==> src/rtl/associate_arbiter_pkg.sv <==
// Shared definitions for the associate_arbiter slice: FSM state encoding,
// channel widths and an index-width helper.
package associate_arbiter_pkg;

  localparam int STATE_W = 3;
  typedef logic [STATE_W-1:0] state_t;

  localparam state_t IDLE = 3'd0;
  localparam state_t ARG  = 3'd1;
  localparam state_t RES  = 3'd2;
  localparam state_t ERR  = 3'd3;
  localparam state_t FBK  = 3'd4;

  localparam int ARG_W = 8;
  localparam int DAT_W = 16;

  // Width of an index into an n-entry vector, never less than one bit.
  function automatic int idx_w(input int n);
    return (n > 1) ? $clog2(n) : 1;
  endfunction

endpackage

==> src/rtl/associate_arbiter_if.sv <==
// Handshake bundle between the requesters, the arbiter and the shared
// associate unit. master = arbiter view, slave = requesters + unit view.
interface associate_arbiter_if
  import associate_arbiter_pkg::*;
#(
  parameter int REQN = 2,
  parameter int ARGN = 2
) ();

  logic [REQN-1:0]             req_arg_stb;
  logic [ARG_W*ARGN*REQN-1:0]  req_arg_dat;
  logic [REQN-1:0]             req_trn;
  logic [REQN-1:0]             req_arg_rdy;
  logic [REQN-1:0]             req_res_stb;
  logic [DAT_W-1:0]            req_res_dat;
  logic [REQN-1:0]             req_res_rdy;
  logic [REQN-1:0]             req_err_stb;
  logic [DAT_W*REQN-1:0]       req_err_dat;
  logic [REQN-1:0]             req_err_rdy;
  logic [REQN-1:0]             req_fbk_stb;
  logic [DAT_W*ARGN-1:0]       req_fbk_dat;
  logic [REQN-1:0]             req_fbk_rdy;
  logic [REQN-1:0]             gnt;

  logic                        arg_stb;
  logic [ARG_W*ARGN-1:0]       arg_dat;
  logic                        arg_rdy;
  logic                        en;
  logic                        res_stb;
  logic [DAT_W-1:0]            res_dat;
  logic                        res_rdy;
  logic                        err_stb;
  logic [DAT_W-1:0]            err_dat;
  logic                        err_rdy;
  logic                        fbk_stb;
  logic [DAT_W*ARGN-1:0]       fbk_dat;
  logic                        fbk_rdy;

  modport master (
    input  req_arg_stb, req_arg_dat, req_trn, req_res_rdy,
    input  req_err_stb, req_err_dat, req_fbk_rdy,
    output req_arg_rdy, req_res_stb, req_res_dat, req_err_rdy,
    output req_fbk_stb, req_fbk_dat, gnt,
    output arg_stb, arg_dat, en, res_rdy, err_stb, err_dat, fbk_rdy,
    input  arg_rdy, res_stb, res_dat, err_rdy, fbk_stb, fbk_dat
  );

  modport slave (
    output req_arg_stb, req_arg_dat, req_trn, req_res_rdy,
    output req_err_stb, req_err_dat, req_fbk_rdy,
    input  req_arg_rdy, req_res_stb, req_res_dat, req_err_rdy,
    input  req_fbk_stb, req_fbk_dat, gnt,
    input  arg_stb, arg_dat, en, res_rdy, err_stb, err_dat, fbk_rdy,
    output arg_rdy, res_stb, res_dat, err_rdy, fbk_stb, fbk_dat
  );

endinterface

==> src/rtl/associate_arbiter_rr_pick.sv <==
// Combinational one-hot pick: first requesting index at or after start,
// wrapping to the lowest requesting index when none lies above start.
module rr_pick
  import associate_arbiter_pkg::*;
#(
  parameter  int N  = 2,
  localparam int IW = idx_w(N)
) (
  input  logic [N-1:0]  req,
  input  logic [IW-1:0] start,
  output logic [N-1:0]  pick,
  output logic [IW-1:0] idx,
  output logic          any
);

  logic [N-1:0] mask;
  logic [N-1:0] masked;
  logic [N-1:0] src;

  for (genvar gi = 0; gi < N; gi++) begin : g_mask
    assign mask[gi] = (IW'(gi) >= start);
  end

  assign masked = req & mask;
  assign src    = (|masked) ? masked : req;
  // Two's-complement trick isolates the lowest set bit.
  assign pick   = src & (~src + N'(1));
  assign any    = |req;

  always_comb begin
    idx = '0;
    for (int k = 0; k < N; k++) begin
      if (pick[k]) idx = IW'(k);
    end
  end

endmodule

==> src/rtl/associate_arbiter.sv <==
// Round-robin scheduler sharing one associate unit among REQN requesters.
// Define ASSOC_ARB_FIXED_PRIO_EN for fixed lowest-index-wins priority.
module associate_arbiter
  import associate_arbiter_pkg::*;
#(
  parameter int REQN = 2,
  parameter int ARGN = 2
) (
  input logic          clk,
  input logic          rst_n,
  associate_arbiter_if.master bus
);

  localparam int IW = idx_w(REQN);
  localparam int AW = ARG_W * ARGN;

  state_t          state_reg, state_next;
  logic [REQN-1:0] gnt_reg;
  logic [IW-1:0]   gidx_reg;
  logic            trn_reg;

  logic [REQN-1:0] pick;
  logic [IW-1:0]   pick_idx;
  logic            pick_any;
  logic [IW-1:0]   start;

  logic arg_ack, res_ack, err_ack, fbk_ack;

`ifdef ASSOC_ARB_FIXED_PRIO_EN
  assign start = '0;
`else
  logic [IW-1:0] last_reg;

  assign start = (last_reg == IW'(REQN-1)) ? '0 : last_reg + IW'(1);

  always_ff @(posedge clk or negedge rst_n) begin
    if (!rst_n) begin
      last_reg <= IW'(REQN-1);
    end else if (state_reg == IDLE && pick_any) begin
      last_reg <= pick_idx;
    end
  end
`endif

  rr_pick #(.N(REQN)) u_pick (
    .req   (bus.req_arg_stb),
    .start (start),
    .pick  (pick),
    .idx   (pick_idx),
    .any   (pick_any)
  );

  assign arg_ack = bus.arg_stb & bus.arg_rdy;
  assign res_ack = bus.res_stb & bus.res_rdy;
  assign err_ack = bus.err_stb & bus.err_rdy;
  assign fbk_ack = bus.fbk_stb & bus.fbk_rdy;

  always_ff @(posedge clk or negedge rst_n) begin
    if (!rst_n) begin
      state_reg <= IDLE;
      gnt_reg   <= '0;
      gidx_reg  <= '0;
      trn_reg   <= 1'b0;
    end else begin
      state_reg <= state_next;
      if (state_reg == IDLE && pick_any) begin
        gnt_reg  <= pick;
        gidx_reg <= pick_idx;
        trn_reg  <= |(bus.req_trn & pick);
      end else if (state_reg != IDLE && state_next == IDLE) begin
        // Clearing here keeps gnt and en at zero throughout IDLE.
        gnt_reg <= '0;
        trn_reg <= 1'b0;
      end
    end
  end

  always_comb begin
    state_next = state_reg;
    case (state_reg)
      IDLE: if (pick_any) state_next = ARG;
      ARG:  if (arg_ack)  state_next = RES;
      RES:  if (res_ack)  state_next = trn_reg ? ERR : IDLE;
      ERR:  if (err_ack)  state_next = FBK;
      FBK:  if (fbk_ack)  state_next = IDLE;
      default:            state_next = IDLE;
    endcase
  end

  always_comb begin
    bus.gnt         = gnt_reg;
    bus.en          = trn_reg;
    bus.arg_stb     = 1'b0;
    bus.req_arg_rdy = '0;
    bus.req_res_stb = '0;
    bus.res_rdy     = 1'b0;
    bus.err_stb     = 1'b0;
    bus.req_err_rdy = '0;
    bus.req_fbk_stb = '0;
    bus.fbk_rdy     = 1'b0;
    // Data paths are pure muxes; their value only matters while the stb is up.
    bus.arg_dat     = bus.req_arg_dat[gidx_reg*AW +: AW];
    bus.err_dat     = bus.req_err_dat[gidx_reg*DAT_W +: DAT_W];
    bus.req_res_dat = bus.res_dat;
    bus.req_fbk_dat = bus.fbk_dat;
    case (state_reg)
      ARG: begin
        bus.arg_stb     = |(bus.req_arg_stb & gnt_reg);
        bus.req_arg_rdy = gnt_reg & {REQN{bus.arg_rdy}};
      end
      RES: begin
        bus.req_res_stb = gnt_reg & {REQN{bus.res_stb}};
        bus.res_rdy     = |(bus.req_res_rdy & gnt_reg);
      end
      ERR: begin
        bus.err_stb     = |(bus.req_err_stb & gnt_reg);
        bus.req_err_rdy = gnt_reg & {REQN{bus.err_rdy}};
      end
      FBK: begin
        bus.req_fbk_stb = gnt_reg & {REQN{bus.fbk_stb}};
        bus.fbk_rdy     = |(bus.req_fbk_rdy & gnt_reg);
      end
      default: ;
    endcase
  end

endmodule

==> src/flat_wrapper.sv <==
// flat-port wrapper written by rule: the top's interface ports become plain ports
module associate_arbiter_flat import associate_arbiter_pkg::*;
#(
  parameter int REQN = 2,
  parameter int ARGN = 2
)
  (clk, rst_n, bus_req_arg_stb, bus_req_arg_dat, bus_req_trn, bus_req_res_rdy, bus_req_err_stb, bus_req_err_dat, bus_req_fbk_rdy, bus_req_arg_rdy, bus_req_res_stb, bus_req_res_dat, bus_req_err_rdy, bus_req_fbk_stb, bus_req_fbk_dat, bus_gnt, bus_arg_stb, bus_arg_dat, bus_en, bus_res_rdy, bus_err_stb, bus_err_dat, bus_fbk_rdy, bus_arg_rdy, bus_res_stb, bus_res_dat, bus_err_rdy, bus_fbk_stb, bus_fbk_dat);
  associate_arbiter_if #(.REQN(REQN), .ARGN(ARGN)) bus_i ();
  input logic clk;
  input logic rst_n;
  input wire logic [$bits(bus_i.req_arg_stb)-1:0] bus_req_arg_stb;
  input wire logic [$bits(bus_i.req_arg_dat)-1:0] bus_req_arg_dat;
  input wire logic [$bits(bus_i.req_trn)-1:0] bus_req_trn;
  input wire logic [$bits(bus_i.req_res_rdy)-1:0] bus_req_res_rdy;
  input wire logic [$bits(bus_i.req_err_stb)-1:0] bus_req_err_stb;
  input wire logic [$bits(bus_i.req_err_dat)-1:0] bus_req_err_dat;
  input wire logic [$bits(bus_i.req_fbk_rdy)-1:0] bus_req_fbk_rdy;
  output wire logic [$bits(bus_i.req_arg_rdy)-1:0] bus_req_arg_rdy;
  output wire logic [$bits(bus_i.req_res_stb)-1:0] bus_req_res_stb;
  output wire logic [$bits(bus_i.req_res_dat)-1:0] bus_req_res_dat;
  output wire logic [$bits(bus_i.req_err_rdy)-1:0] bus_req_err_rdy;
  output wire logic [$bits(bus_i.req_fbk_stb)-1:0] bus_req_fbk_stb;
  output wire logic [$bits(bus_i.req_fbk_dat)-1:0] bus_req_fbk_dat;
  output wire logic [$bits(bus_i.gnt)-1:0] bus_gnt;
  output wire logic [$bits(bus_i.arg_stb)-1:0] bus_arg_stb;
  output wire logic [$bits(bus_i.arg_dat)-1:0] bus_arg_dat;
  output wire logic [$bits(bus_i.en)-1:0] bus_en;
  output wire logic [$bits(bus_i.res_rdy)-1:0] bus_res_rdy;
  output wire logic [$bits(bus_i.err_stb)-1:0] bus_err_stb;
  output wire logic [$bits(bus_i.err_dat)-1:0] bus_err_dat;
  output wire logic [$bits(bus_i.fbk_rdy)-1:0] bus_fbk_rdy;
  input wire logic [$bits(bus_i.arg_rdy)-1:0] bus_arg_rdy;
  input wire logic [$bits(bus_i.res_stb)-1:0] bus_res_stb;
  input wire logic [$bits(bus_i.res_dat)-1:0] bus_res_dat;
  input wire logic [$bits(bus_i.err_rdy)-1:0] bus_err_rdy;
  input wire logic [$bits(bus_i.fbk_stb)-1:0] bus_fbk_stb;
  input wire logic [$bits(bus_i.fbk_dat)-1:0] bus_fbk_dat;
  assign bus_i.req_arg_stb = bus_req_arg_stb;
  assign bus_i.req_arg_dat = bus_req_arg_dat;
  assign bus_i.req_trn = bus_req_trn;
  assign bus_i.req_res_rdy = bus_req_res_rdy;
  assign bus_i.req_err_stb = bus_req_err_stb;
  assign bus_i.req_err_dat = bus_req_err_dat;
  assign bus_i.req_fbk_rdy = bus_req_fbk_rdy;
  assign bus_req_arg_rdy = bus_i.req_arg_rdy;
  assign bus_req_res_stb = bus_i.req_res_stb;
  assign bus_req_res_dat = bus_i.req_res_dat;
  assign bus_req_err_rdy = bus_i.req_err_rdy;
  assign bus_req_fbk_stb = bus_i.req_fbk_stb;
  assign bus_req_fbk_dat = bus_i.req_fbk_dat;
  assign bus_gnt = bus_i.gnt;
  assign bus_arg_stb = bus_i.arg_stb;
  assign bus_arg_dat = bus_i.arg_dat;
  assign bus_en = bus_i.en;
  assign bus_res_rdy = bus_i.res_rdy;
  assign bus_err_stb = bus_i.err_stb;
  assign bus_err_dat = bus_i.err_dat;
  assign bus_fbk_rdy = bus_i.fbk_rdy;
  assign bus_i.arg_rdy = bus_arg_rdy;
  assign bus_i.res_stb = bus_res_stb;
  assign bus_i.res_dat = bus_res_dat;
  assign bus_i.err_rdy = bus_err_rdy;
  assign bus_i.fbk_stb = bus_fbk_stb;
  assign bus_i.fbk_dat = bus_fbk_dat;
  associate_arbiter #(.REQN(REQN), .ARGN(ARGN)) u_core (.clk(clk), .rst_n(rst_n), .bus(bus_i));
endmodule
==> config.mk <==
export PLATFORM = ihp-sg13g2
export DESIGN_NAME = associate_arbiter_flat
export DESIGN_NICKNAME = d
export VERILOG_FILES = /design/src/rtl/associate_arbiter_pkg.sv /design/src/rtl/associate_arbiter_if.sv /design/src/rtl/associate_arbiter_rr_pick.sv /design/src/rtl/associate_arbiter.sv /design/src/flat_wrapper.sv
export SDC_FILE = /design/constraint.sdc
export NUM_CORES = 1
export LEC_CHECK = 0
export ABC_AREA = 1
export BUFFER_PORTS_ARGS = -buffer_cell sg13g2_buf_2
export CORE_MARGIN = 17
export CORE_UTILIZATION = 27
export CTS_CLUSTER_DIAMETER = 200
export DETAILED_ROUTE_END_ITERATION = 7
export PLACE_DENSITY_LB_ADDON = 0.2
export SETUP_SLACK_MARGIN = 0.05
export SLEW_MARGIN = 20
export SYNTH_ARGS = -nofsm -noshare
export SYNTH_HDL_FRONTEND = slang
export SYNTH_SLANG_ARGS = --single-unit
==> constraint.sdc <==
create_clock -name clk -period 1 [get_ports clk]
set_input_delay 0.15 -clock clk [delete_from_list [all_inputs] [get_ports clk]]
set_output_delay 0.15 -clock clk [all_outputs]
set_load 0.02 [all_outputs]
==> results of run 1 <==
## how the worst min path moves through the flow
stage               startpoint  slack, ns                   endpoint  depth (start not counted)
2_1_floorplan            rst_n       0.25  u_core.bus.en$_DFFE_PN0P_                          0
3_3_place_gp   bus_fbk_dat[22]       0.30        bus_req_fbk_dat[22]                          0
3_5_place_dp   bus_fbk_dat[22]       0.30        bus_req_fbk_dat[22]                          0
4_1_cts         bus_req_trn[1]       0.18  u_core.bus.en$_DFFE_PN0P_                          3
5_1_grt         bus_req_trn[1]       0.20  u_core.bus.en$_DFFE_PN0P_                          3
6_report        bus_req_trn[1]       0.19  u_core.bus.en$_DFFE_PN0P_                          3
## kinds of logic (layout without fill, tap and decap cells)
logic type,count (synthesis),in the layout,share of synthesized area
buffers and inverters,69,167,0.2366
multiplexers,32,32,0.2867
flip-flops,8,8,0.1936
AND/OR/NAND/NOR,55,55,0.2401
AO/OA/AOI/OAI,8,8,0.04299
## cell usage in the layout (no fill, tap or decap), drive strengths merged, types with 2 or more instances in the layout
cell / Yosys / final
buf: 52 / 150
mux2: 32 / 32
nand2: 26 / 26
inv: 17 / 17
nor2: 9 / 9
dfrbpq: 8 / 8
nand3: 7 / 7
nor3: 6 / 6
a21oi: 5 / 5
nor2b: 3 / 3
and3: 2 / 2
a21o: 2 / 2
## worst register-to-register path, delay by kind of cell, from the launching register on
kind	cells	stage delay, ns
AO/OA/AOI/OAI	1	0.09
buffers and inverters	1	0.03
flip-flops	1	0.21
AND/OR/NAND/NOR	7	0.54
## timing repair
action / CTS / global route
setup buffers: 4 / 1
pin swaps: 2 / 0
endpoints found under the setup margin: 46 / 48
resized for setup: 41 / 8
## stage by stage
stage	std cells	total power, uW	utilization	setup TNS (ns)	instance area [sq um]
floorplan	172	1871	-	0	2027
global placement	261	2534	0.4152	0	2967
detailed placement	261	2531	0.4152	-0.01141	2967
CTS	269	3292	0.4975	-0.09720	3554
global route	270	3495	0.5048	-0.8804	3607
finish	270	3311	0.5048	-0.01327	3607
## power groups by stage
stage                     clock network, uW  registers [uW]  logic [uW]
after floorplan                           0             704        1170
after global placement                    0             727        1810
after detailed placement                  0             729        1800
after CTS                               198             731        2360
after global routing                    210             750        2530
final                                   193             734        2380
## metal layers
| layer | vias up | share of wire |
|---|---|---|
| Metal5 | - | 0 |
| Metal4 | 0 | 0.0087 |
| Metal3 | 20 | 0.41 |
| Metal2 | 593 | 0.58 |
| Metal1 | 711 | - |
## area by class of cell
type                    instances  area, sq um
multi-input cells              95         1181
flip-flops and latches          8        402.8
repair buffers                146         1867
fillers                       428         3538
inverters                      17        105.2
clock buffers                   4        50.80
==> qor.yml, run 1 <==
run_status:
  status: "finished with violations"
  failed_checks: "setup timing"
power:
  p_leak_uw: 0.2589
  p_comb_frac: 0.720
  clkPwrFrac: 0.058
  vdd_ir_drop_max_mv: 4.969
  p_int_uw: 2187
  power.switching_uw: 1124
  power_density_nw_per_um2: 917.9
  pwr-share-seq: 0.222
  p_sw_frac: 0.3394
floorplan:
  die-area_sq_um: 14540
  tapCellCount: 0
  coreArea_sq_um: 7145
  start_util: 0.2834
  dieHeight_microns: 120.6
  fp-row-count: 22
  top_level_ports: 223
  die_w_microns: 120.6
route:
  avgRoutedWirePerCell_microns: 26.78
  metal3_length_mm: 2.982
  wl_metal2_mm: 4.185
  first_iter_violations: 46
  ant_nets: 0
  vias_per_cell: 4.904
  routed_wl_mm: 7.231
  dr_wl_metal4_microns: 63
  dr.pass1.iters: 4
  drc: 0
  vias: 1324
clock_network:
  cts_tree: "done"
  clk_pin_slew_worst_paths_ns: 0.04
  htree_num_levels: 1
  clockBufferDepth: 2
  cts_hold_buf: 0
  cts_buffers: 3
  clk_root_buffer_cell: "buf_4"
  clock_latency_ns: 0.16
  cts_sinks: 8
timing:
  slew_violations: 0
  holdWs_ns: 0.1901
  setup_violations: 4
  drv_fanout: 0
  timing.slew.headroom: 0.9423
  fin_crit_sh: 1.004
  finalHoldViolations: 0
  worst_pin_slew_ns: 0.1448
  setup_slack_ns: -0.003691
  rsz0062_at_grt: "true"
  max_freq_ghz: 0.9963
  fin_skew_ns: 0.002810
  period_minus_slack_ns: 1.004
critical_path:
  rr_endpoint: "u_core.bus.gnt[0]$_DFFE_PN0P_"
  worstSetupPathType: "flop to output pin"
  rr_startpoint: "u_core.state_reg[0]$_DFF_PN0_"
  cp.arrival_ns: 0.85
  cpPeakStageDelay_ns: 0.21
  crit_slowest_cell: "dfrbpq_2"
  reg2reg_depth: 9
  r2r_slack_ns: 0.01
  crit_path_end_kind: "output pin"
  path_depth: 5
  start_kind: "flop"
  cp.buffers_inverters: 3
  cp.required_ns: 0.85
  critPathCapture: "bus_req_arg_rdy[1]"
  path_delay_family: "buffers and inverters"
  cp-startpoint: "u_core.state_reg[0]$_DFF_PN0_"
  cpMostUsedCell: "buf_2"
  cp_cell_sequence: "inv_4 > nor3_2 > buf_2 > and3_1 > buf_2"
  worstPathMaxFanout: 4
synth:
  ys_warn_count: 1
  yosysTopAreaCellShare: 0.2867
  syn_area_sq_um: 2025
  yosys.cell_types.count: 22
  ys.flop_type: "dfrbpq_1"
  synth_nets: 300
  synth_top_area_cell: "mux2_1"
  synthTopCellsByArea: "mux2_1 (29%), dfrbpq_1 (19%), buf_1 (19%)"
  syn_area_per_cell_sq_um: 11.77
  yosysSeqAreaShare: 0.1936
  ys_seq_elements: 8
  syn_inst: 172
  synth_most_common_cell: "buf_1"
  netlist_top_cells_count: "buf_1 (52), mux2_1 (32), nand2_1 (20)"
global_route:
  use_metal2: 0.1649
  track_usage: 0.06347
  use_metal3: 0.09379
  grt_max_degree: 9
  grt_pass1_vias: 1399
  grt_overflow: 0
  grt_use_metal4: 0.003925
  busiest_layer: "Metal2"
  grt_pass1_wl_mm: 10.11
  antenna_found_initial: 0
final_layout:
  layout-drive-gt1-share: 0.5963
  largest_reg_flops: 3
  diodes: 0
  layout.nets: 399
  syn_to_final_growth_pct: 78.14
placed_design:
  port_buffers: 126
  dp_hpwl_mm: 6.155
  dp_slack_ns: -0.01141
  place_congestion: 0.5015
worst_hold_path:
  hp-class: "input port to flop"
flow_run:
  maxCapViolCount: 0
No activity file was read; power rests on OpenSTA's default activity.
==> run 2: changes to the inputs <==
==> constraint.sdc (replaced) <==
create_clock -name clk -period 1 [get_ports clk]
set_input_delay 0.05 -clock clk [delete_from_list [all_inputs] [get_ports clk]]
set_output_delay 0.05 -clock clk [all_outputs]
set_load 0.02 [all_outputs]
==> run 2 against run 1 <==
The run now ends clean; die area is the same; combinational power decreased by 22%; setup slack better by 0.0073 ns; flip-flop and latch count unchanged; count of clock-buffer cells in the layout is the same; non-clock buffer count increased by 1; sequential power down 0.5%; critical endpoint is now u_core.bus.gnt[1]$_DFFE_PN0P_; largest cell class unchanged; largest power group unchanged.
==> qor.yml, run 2 (synthesis gave the netlist of run 1 again) <==
clock_network:
  clk_root_buffer_cell: "buf_4"  # unchanged
  clockBufferDepth: 2  # unchanged
  cts_buffers: 3  # unchanged
  cts_sinks: 8  # unchanged
  clock_latency_ns: 0.16  # about the same
  cts_tree: "done"  # unchanged
  cts_hold_buf: 0  # unchanged
  clk_pin_slew_worst_paths_ns: 0.04  # about the same
  htree_num_levels: 1  # unchanged
critical_path:
  crit_slowest_cell: "dfrbpq_2"  # unchanged
  cp.buffers_inverters: 0  # was 3
  path_depth: 10  # was 5
  worstSetupPathType: "flop to flop"  # was flop to output pin
  crit_path_end_kind: "flop"  # was output pin
  reg2reg_depth: 10  # was 9
  cpMostUsedCell: "nand2_1"  # was buf_2
  worstPathMaxFanout: 4  # unchanged
  cp.arrival_ns: 1.04  # was 0.85 ns
  cp_cell_sequence: "nor2_2 > nand3_1 > nor2_2 > nand2_1 > nand2_1 > nand2_2 > nor2b_2 > nand2_2 > nand3_1 > nand2_1"  # was inv_4 > nor3_2 > buf_2 > and3_1 > buf_2
  start_kind: "flop"  # unchanged
  cpPeakStageDelay_ns: 0.21  # about the same
  cp.required_ns: 1.05  # was 0.85 ns
  path_delay_family: "simple AND/OR/NAND/NOR gates"  # was buffers and inverters
route:
  highest_layer: "Metal4"  # unchanged
  metal3_length_mm: 2.944  # was 2.982 mm
  wl_metal2_mm: 3.795  # was 4.185 mm
  vias: 1306  # was 1,324
  dr_wl_metal4_microns: 87  # was 63 microns
  ant_nets: 0  # unchanged
  first_iter_violations: 38  # was 46
  drc: 0  # unchanged
  dr.pass1.iters: 4  # unchanged
  vias_per_cell: 4.819  # was 4.904
  avgRoutedWirePerCell_microns: 25.19  # was 26.78 microns
  routed_wl_mm: 6.827  # was 7.231 mm
timing:
  worst_pin_slew_ns: 0.1491  # was 0.1448 ns
  fin_crit_sh: 0.9964  # was 1.004
  max_freq_ghz: 1.004  # was 0.9963 GHz
  drv_fanout: 0  # unchanged
  rsz0062_at_grt: "true"  # unchanged
  period_minus_slack_ns: 0.9964  # was 1.004 ns
  fin_skew_ns: 0.003430  # was 0.002810 ns
  finalHoldViolations: 0  # unchanged
  timing.slew.headroom: 0.9405  # was 0.9423
  holdWs_ns: 0.08488  # was 0.1901 ns
  slew_violations: 0  # unchanged
  setup_slack_ns: 0.003636  # was -0.003691 ns
  setup_violations: 0  # was 4
final_layout:
  layout.cells.non_filler: 271  # was 270
  nFillCells: 460  # was 428
  syn_to_final_growth_pct: 55.02  # was 78.14%
  layout.nets: 400  # was 399
  final_util: 0.4393  # was 0.5048
  layout_common_cells: "buf_2 (126), mux2_1 (32), nand2_1 (19)"  # was buf_2 (94), buf_8 (39), mux2_1 (32)
  largest_reg_flops: 3  # unchanged
  diodes: 0  # unchanged
  layout_commonest_cell: "buf_2"  # unchanged
  layout-drive-gt1-share: 0.5941  # was 0.5963
global_route:
  grt_pass1_wl_mm: 9.698  # was 10.11 mm
  track_usage: 0.05933  # was 0.06347
  grt_overflow: 0  # unchanged
  grt_pass1_vias: 1429  # was 1,399
  grt_max_degree: 9  # unchanged
  antenna_found_initial: 0  # unchanged
floorplan:
  fp-row-count: 22  # unchanged
  dieHeight_microns: 120.6  # unchanged
  die-area_sq_um: 14540  # unchanged
  tapCellCount: 0  # unchanged
  top_level_ports: 223  # unchanged
  die_w_microns: 120.6  # unchanged
  coreArea_sq_um: 7145  # unchanged
  start_util: 0.2834  # unchanged
power:
  power_density_nw_per_um2: 886.5  # was 917.9 nW/um^2
  p_leak_uw: 0.2735  # was 0.2589 uW
  vdd_ir_drop_max_mv: 14.03  # was 4.969 mV
placed_design:
  dp_hpwl_mm: 6.097  # was 6.155 mm
  dp.cells: 259  # was 261
  place_congestion: 0.5019  # was 0.5015
  dp_slack_ns: -0.03486  # was -0.01141 ns
  port_buffers: 126  # unchanged
flow_run:
  maxCapViolCount: 0  # unchanged
worst_hold_path:
  holdPathStages: 3  # unchanged
  hp-class: "input port to flop"  # unchanged
run_status:
  status: "finished clean"  # was finished with violations
[run 2: metal layers]
metal | up-vias | track usage
Metal1 | 712 | -
Metal2 | 570 | 0.1465
Metal3 | 24 | 0.09329
Metal4 | 0 | 0.003925
Metal5 | - | 0
[run 2: report_power, final]
group	internal, uW	switching [uW]	total, uW
Sequential	624	106	730
Combinational	1000	854	1860
Clock	121	74.5	196
[run 2: worst paths after layout]
path / endpoint / startpoint / slack [ns]
worst min-delay path: u_core.bus.en$_DFFE_PN0P_ / bus_req_trn[1] / 0.08
max in group asynchronous: u_core.state_reg[2]$_DFF_PN0_ / rst_n / 0.84
min in group asynchronous: u_core.bus.gnt[0]$_DFFE_PN0P_ / rst_n / 0.14
worst min register to register: u_core.last_reg$_DFFE_PN1P_ / u_core.last_reg$_DFFE_PN1P_ / 0.33
worst max register to register: u_core.bus.gnt[1]$_DFFE_PN0P_ / u_core.state_reg[0]$_DFF_PN0_ / 0.004
worst max-delay path: u_core.bus.gnt[1]$_DFFE_PN0P_ / u_core.state_reg[0]$_DFF_PN0_ / 0.004
[run 2: timing repair]
| item | in CTS | in global routing |
|---|---|---|
| endpoints found under the setup margin | 36 | 25 |
| setup buffers | 5 | 7 |
| gates resized for setup | 3 | 12 |
| pin swaps | 2 | 5 |
[run 2: worst register-to-register path, stage delays in order, from the launching register on]
cell,delay (ns)
dfrbpq_2,0.21
nor2_2,0.06
nand3_1,0.14
nor2_2,0.09
nand2_1,0.05
nand2_1,0.05
nand2_2,0.06
nor2b_2,0.06
nand2_2,0.07
nand3_1,0.05
nand2_1,0.05
[run 2: through the flow]
stage | TNS, ns | cell area, sq um | total power (uW)
detailed placement | -0.09315 | 2950 | 2505
CTS | 0 | 3048 | 2751
global placement | 0 | 2950 | 2503
floorplan | 0 | 2027 | 1871
finish | 0 | 3139 | 2783
global route | -0.3126 | 3139 | 2985
[run 2: layout make-up]
cell class / count / area [sq um] / share of cell area
clock buffers: 4 / 50.80 / 0.01618
inverters: 17 / 101.6 / 0.03237
multi-input cells: 95 / 1176 / 0.3746
flip-flops and latches: 8 / 402.8 / 0.1283
repair buffers: 147 / 1408 / 0.4486
==> run 3: changes to the inputs <==
ABC_CLOCK_PERIOD_IN_PS = 1000   (was default)
SETUP_SLACK_MARGIN = 0.5   (was 0.05)
==> run 3 against run 2 <==
Cell count up 4.4%; first-iteration DRC count up 110%; total power up 36%; register-to-register slack about the same; count of clock-buffer cells in the layout unchanged; setup slack better by 0.0075 ns; global-route usage up 0.64 points; non-clock buffer count up 12; critical path depth down 1; largest cell class unchanged; largest power group unchanged.
==> qor.yml, run 3 (synthesis gave the netlist of run 1 again) <==
flow_run:
  maxCapViolCount: 0  # unchanged
placed_design:
  dp_hpwl_mm: 6.473  # was 6.097 mm
  place_congestion: 0.5251  # was 0.5019
  place_area_sq_um: 3046  # was 2950 sq um
  port_buffers: 126  # unchanged
final_layout:
  layout-drive-gt1-share: 0.7915  # was 0.5941
  layout_commonest_cell: "buf_2"  # unchanged
  syn_to_final_growth_pct: 98.12  # was 55.02%
  diodes: 0  # unchanged
  layout.nets: 412  # was 400
  layout_common_cells: "buf_2 (95), buf_8 (47), mux2_2 (32)"  # was buf_2 (126), mux2_1 (32), nand2_1 (19)
  fin_area_sq_um: 4012  # was 3139 sq um
  largest_reg_flops: 3  # unchanged
timing:
  finalHoldViolations: 0  # unchanged
  slew_violations: 0  # unchanged
  period_minus_slack_ns: 0.9889  # was 0.9964 ns
  drv_fanout: 0  # unchanged
  max_freq_ghz: 1.011  # was 1.004 GHz
  finalSetupTns_ns: 0  # unchanged
  worst_pin_slew_ns: 0.1533  # was 0.1491 ns
  timing.slew.headroom: 0.9389  # was 0.9405
  setup_violations: 0  # unchanged
  fin_skew_ns: 0.003202  # was 0.003430 ns
  rsz0062_at_grt: "true"  # unchanged
  fin_crit_sh: 0.9889  # was 0.9964
global_route:
  use_metal3: 0.1054  # was 0.09329
  busiest_layer: "Metal2"  # unchanged
  grt_max_degree: 9  # unchanged
  grt_overflow: 0  # unchanged
  use_metal2: 0.1557  # was 0.1465
  grt_pass1_vias: 1476  # was 1,429
  track_usage: 0.06575  # was 0.05933
  grt_pass1_wl_mm: 10.54  # was 9.698 mm
  grt_use_metal4: 0.008505  # was 0.003925
  antenna_found_initial: 0  # unchanged
floorplan:
  tapCellCount: 0  # unchanged
  fp-row-count: 22  # unchanged
  coreArea_sq_um: 7145  # unchanged
  start_util: 0.2834  # unchanged
  die-area_sq_um: 14540  # unchanged
  top_level_ports: 223  # unchanged
  die_w_microns: 120.6  # unchanged
  dieHeight_microns: 120.6  # unchanged
power:
  p_int_uw: 2534  # was 1747 uW
  clkPwrFrac: 0.051  # was 0.070
  power.switching_uw: 1243  # was 1035 uW
  p_sw_frac: 0.3290  # was 0.3719
  p_comb_frac: 0.748  # was 0.667
  pwr-share-seq: 0.201  # was 0.262
  vdd_ir_drop_max_mv: 11.38  # was 14.03 mV
  p_leak_uw: 0.2439  # was 0.2735 uW
  power_density_nw_per_um2: 941.5  # was 886.5 nW/um^2
critical_path:
  critPathCapture: "u_core.bus.gnt[1]$_DFFE_PN0P_"  # unchanged
  cp.arrival_ns: 1.04  # about the same
  r2r_slack_ns: 0.01  # was 0.004 ns
  start_kind: "flop"  # unchanged
  worstSetupPathType: "flop to flop"  # unchanged
  reg2reg_depth: 9  # was 10
  crit_path_end_kind: "flop"  # unchanged
  worstPathMaxFanout: 4  # unchanged
  cp.required_ns: 1.05  # about the same
  cp-startpoint: "u_core.state_reg[0]$_DFF_PN0_"  # unchanged
  rr_endpoint: "u_core.bus.gnt[1]$_DFFE_PN0P_"  # unchanged
  rr_startpoint: "u_core.state_reg[0]$_DFF_PN0_"  # unchanged
run_status:
  status: "finished clean"  # unchanged
clock_network:
  cts_tree: "done"  # unchanged
  htree_num_levels: 1  # unchanged
  cts_sinks: 8  # unchanged
  clock_latency_ns: 0.16  # about the same
  cts_buffers: 3  # unchanged
  clockBufferDepth: 2  # unchanged
  clk_root_buffer_cell: "buf_4"  # unchanged
  clk_pin_slew_worst_paths_ns: 0.04  # about the same
  cts_hold_buf: 0  # unchanged
route:
  ant_nets: 0  # unchanged
  dr.pass1.iters: 4  # unchanged
  vias_per_cell: 4.940  # was 4.819
  avgRoutedWirePerCell_microns: 27.71  # was 25.19 microns
  drc: 0  # unchanged
  routed_wl_mm: 7.843  # was 6.827 mm
  first_iter_violations: 78  # was 38
  vias: 1398  # was 1,306
worst_hold_path:
  min-delay-start: "bus_req_trn[1]"  # unchanged
  hp-class: "input port to flop"  # unchanged
## run 3: stage by stage
step,setup WS (ns),hold slack (ns),std cells,power (uW),utilization
6_report,0.01113,0.09001,283,3777,0.5615
5_1_grt,-0.06529,0.09557,283,3985,0.5615
4_1_cts,0.02710,0.08496,272,3533,0.5244
3_5_place_dp,-0.03214,0.1001,258,2569,0.4264
3_3_place_gp,0.02353,0.1001,258,2559,0.4264
2_1_floorplan,0.02570,0.1470,172,2215,-
## run 3: area by class of cell
type | count | area (sq um)
inverters | 17 | 110.7
flip-flops and latches | 8 | 404.6
clock buffers | 4 | 50.80
repair buffers | 159 | 2132
fillers | 406 | 3133
multi-input cells | 95 | 1314
## run 3: worst min-delay path by stage
stage	to	cells past startpoint	slack (ns)
6_report	u_core.bus.en$_DFFE_PN0P_	3	0.09
3_3_place_gp	bus_req_fbk_dat[18]	0	0.10
4_1_cts	u_core.bus.en$_DFFE_PN0P_	3	0.08
5_1_grt	u_core.bus.en$_DFFE_PN0P_	3	0.1
3_5_place_dp	bus_req_fbk_dat[18]	0	0.10
2_1_floorplan	u_core.bus.en$_DFFE_PN0P_	0	0.15
## run 3: what timing repair did
action,CTS,global route
gates resized for setup,49,26
endpoints found under the hold margin,0,0
setup buffers,10,11
pin swaps,3,9
setup endpoints to repair,55,55
## run 3: power by group through the flow
stage               registers (uW)  clock network [uW]  logic, uW
floorplan                      720                   0       1490
global placement               734                   0       1820
detailed placement             738                   0       1830
CTS                            764                 197       2570
global route                   783                 209       2990
finish                         759                 192       2830
## run 3: layer usage
| layer | up-vias | part of all wire | wire [microns] |
|---|---|---|---|
| Metal3 | 42 | 0.44 | 3446 |
| Metal4 | 0 | 0.025 | 199 |
| Metal2 | 615 | 0.54 | 4197 |
| Metal1 | 741 | - | - |
| Metal5 | - | 0 | 0 |
## run 3: worst max-delay path, stage by stage (launching register included)
cell      delay, ns
dfrbpq_2       0.21
inv_4          0.03
nor3_2         0.12
nand3_1        0.12
nand2_2        0.07
nand2_2        0.08
a21oi_2        0.08
nand2_2        0.08
nand3_1        0.05
nand2_1        0.04
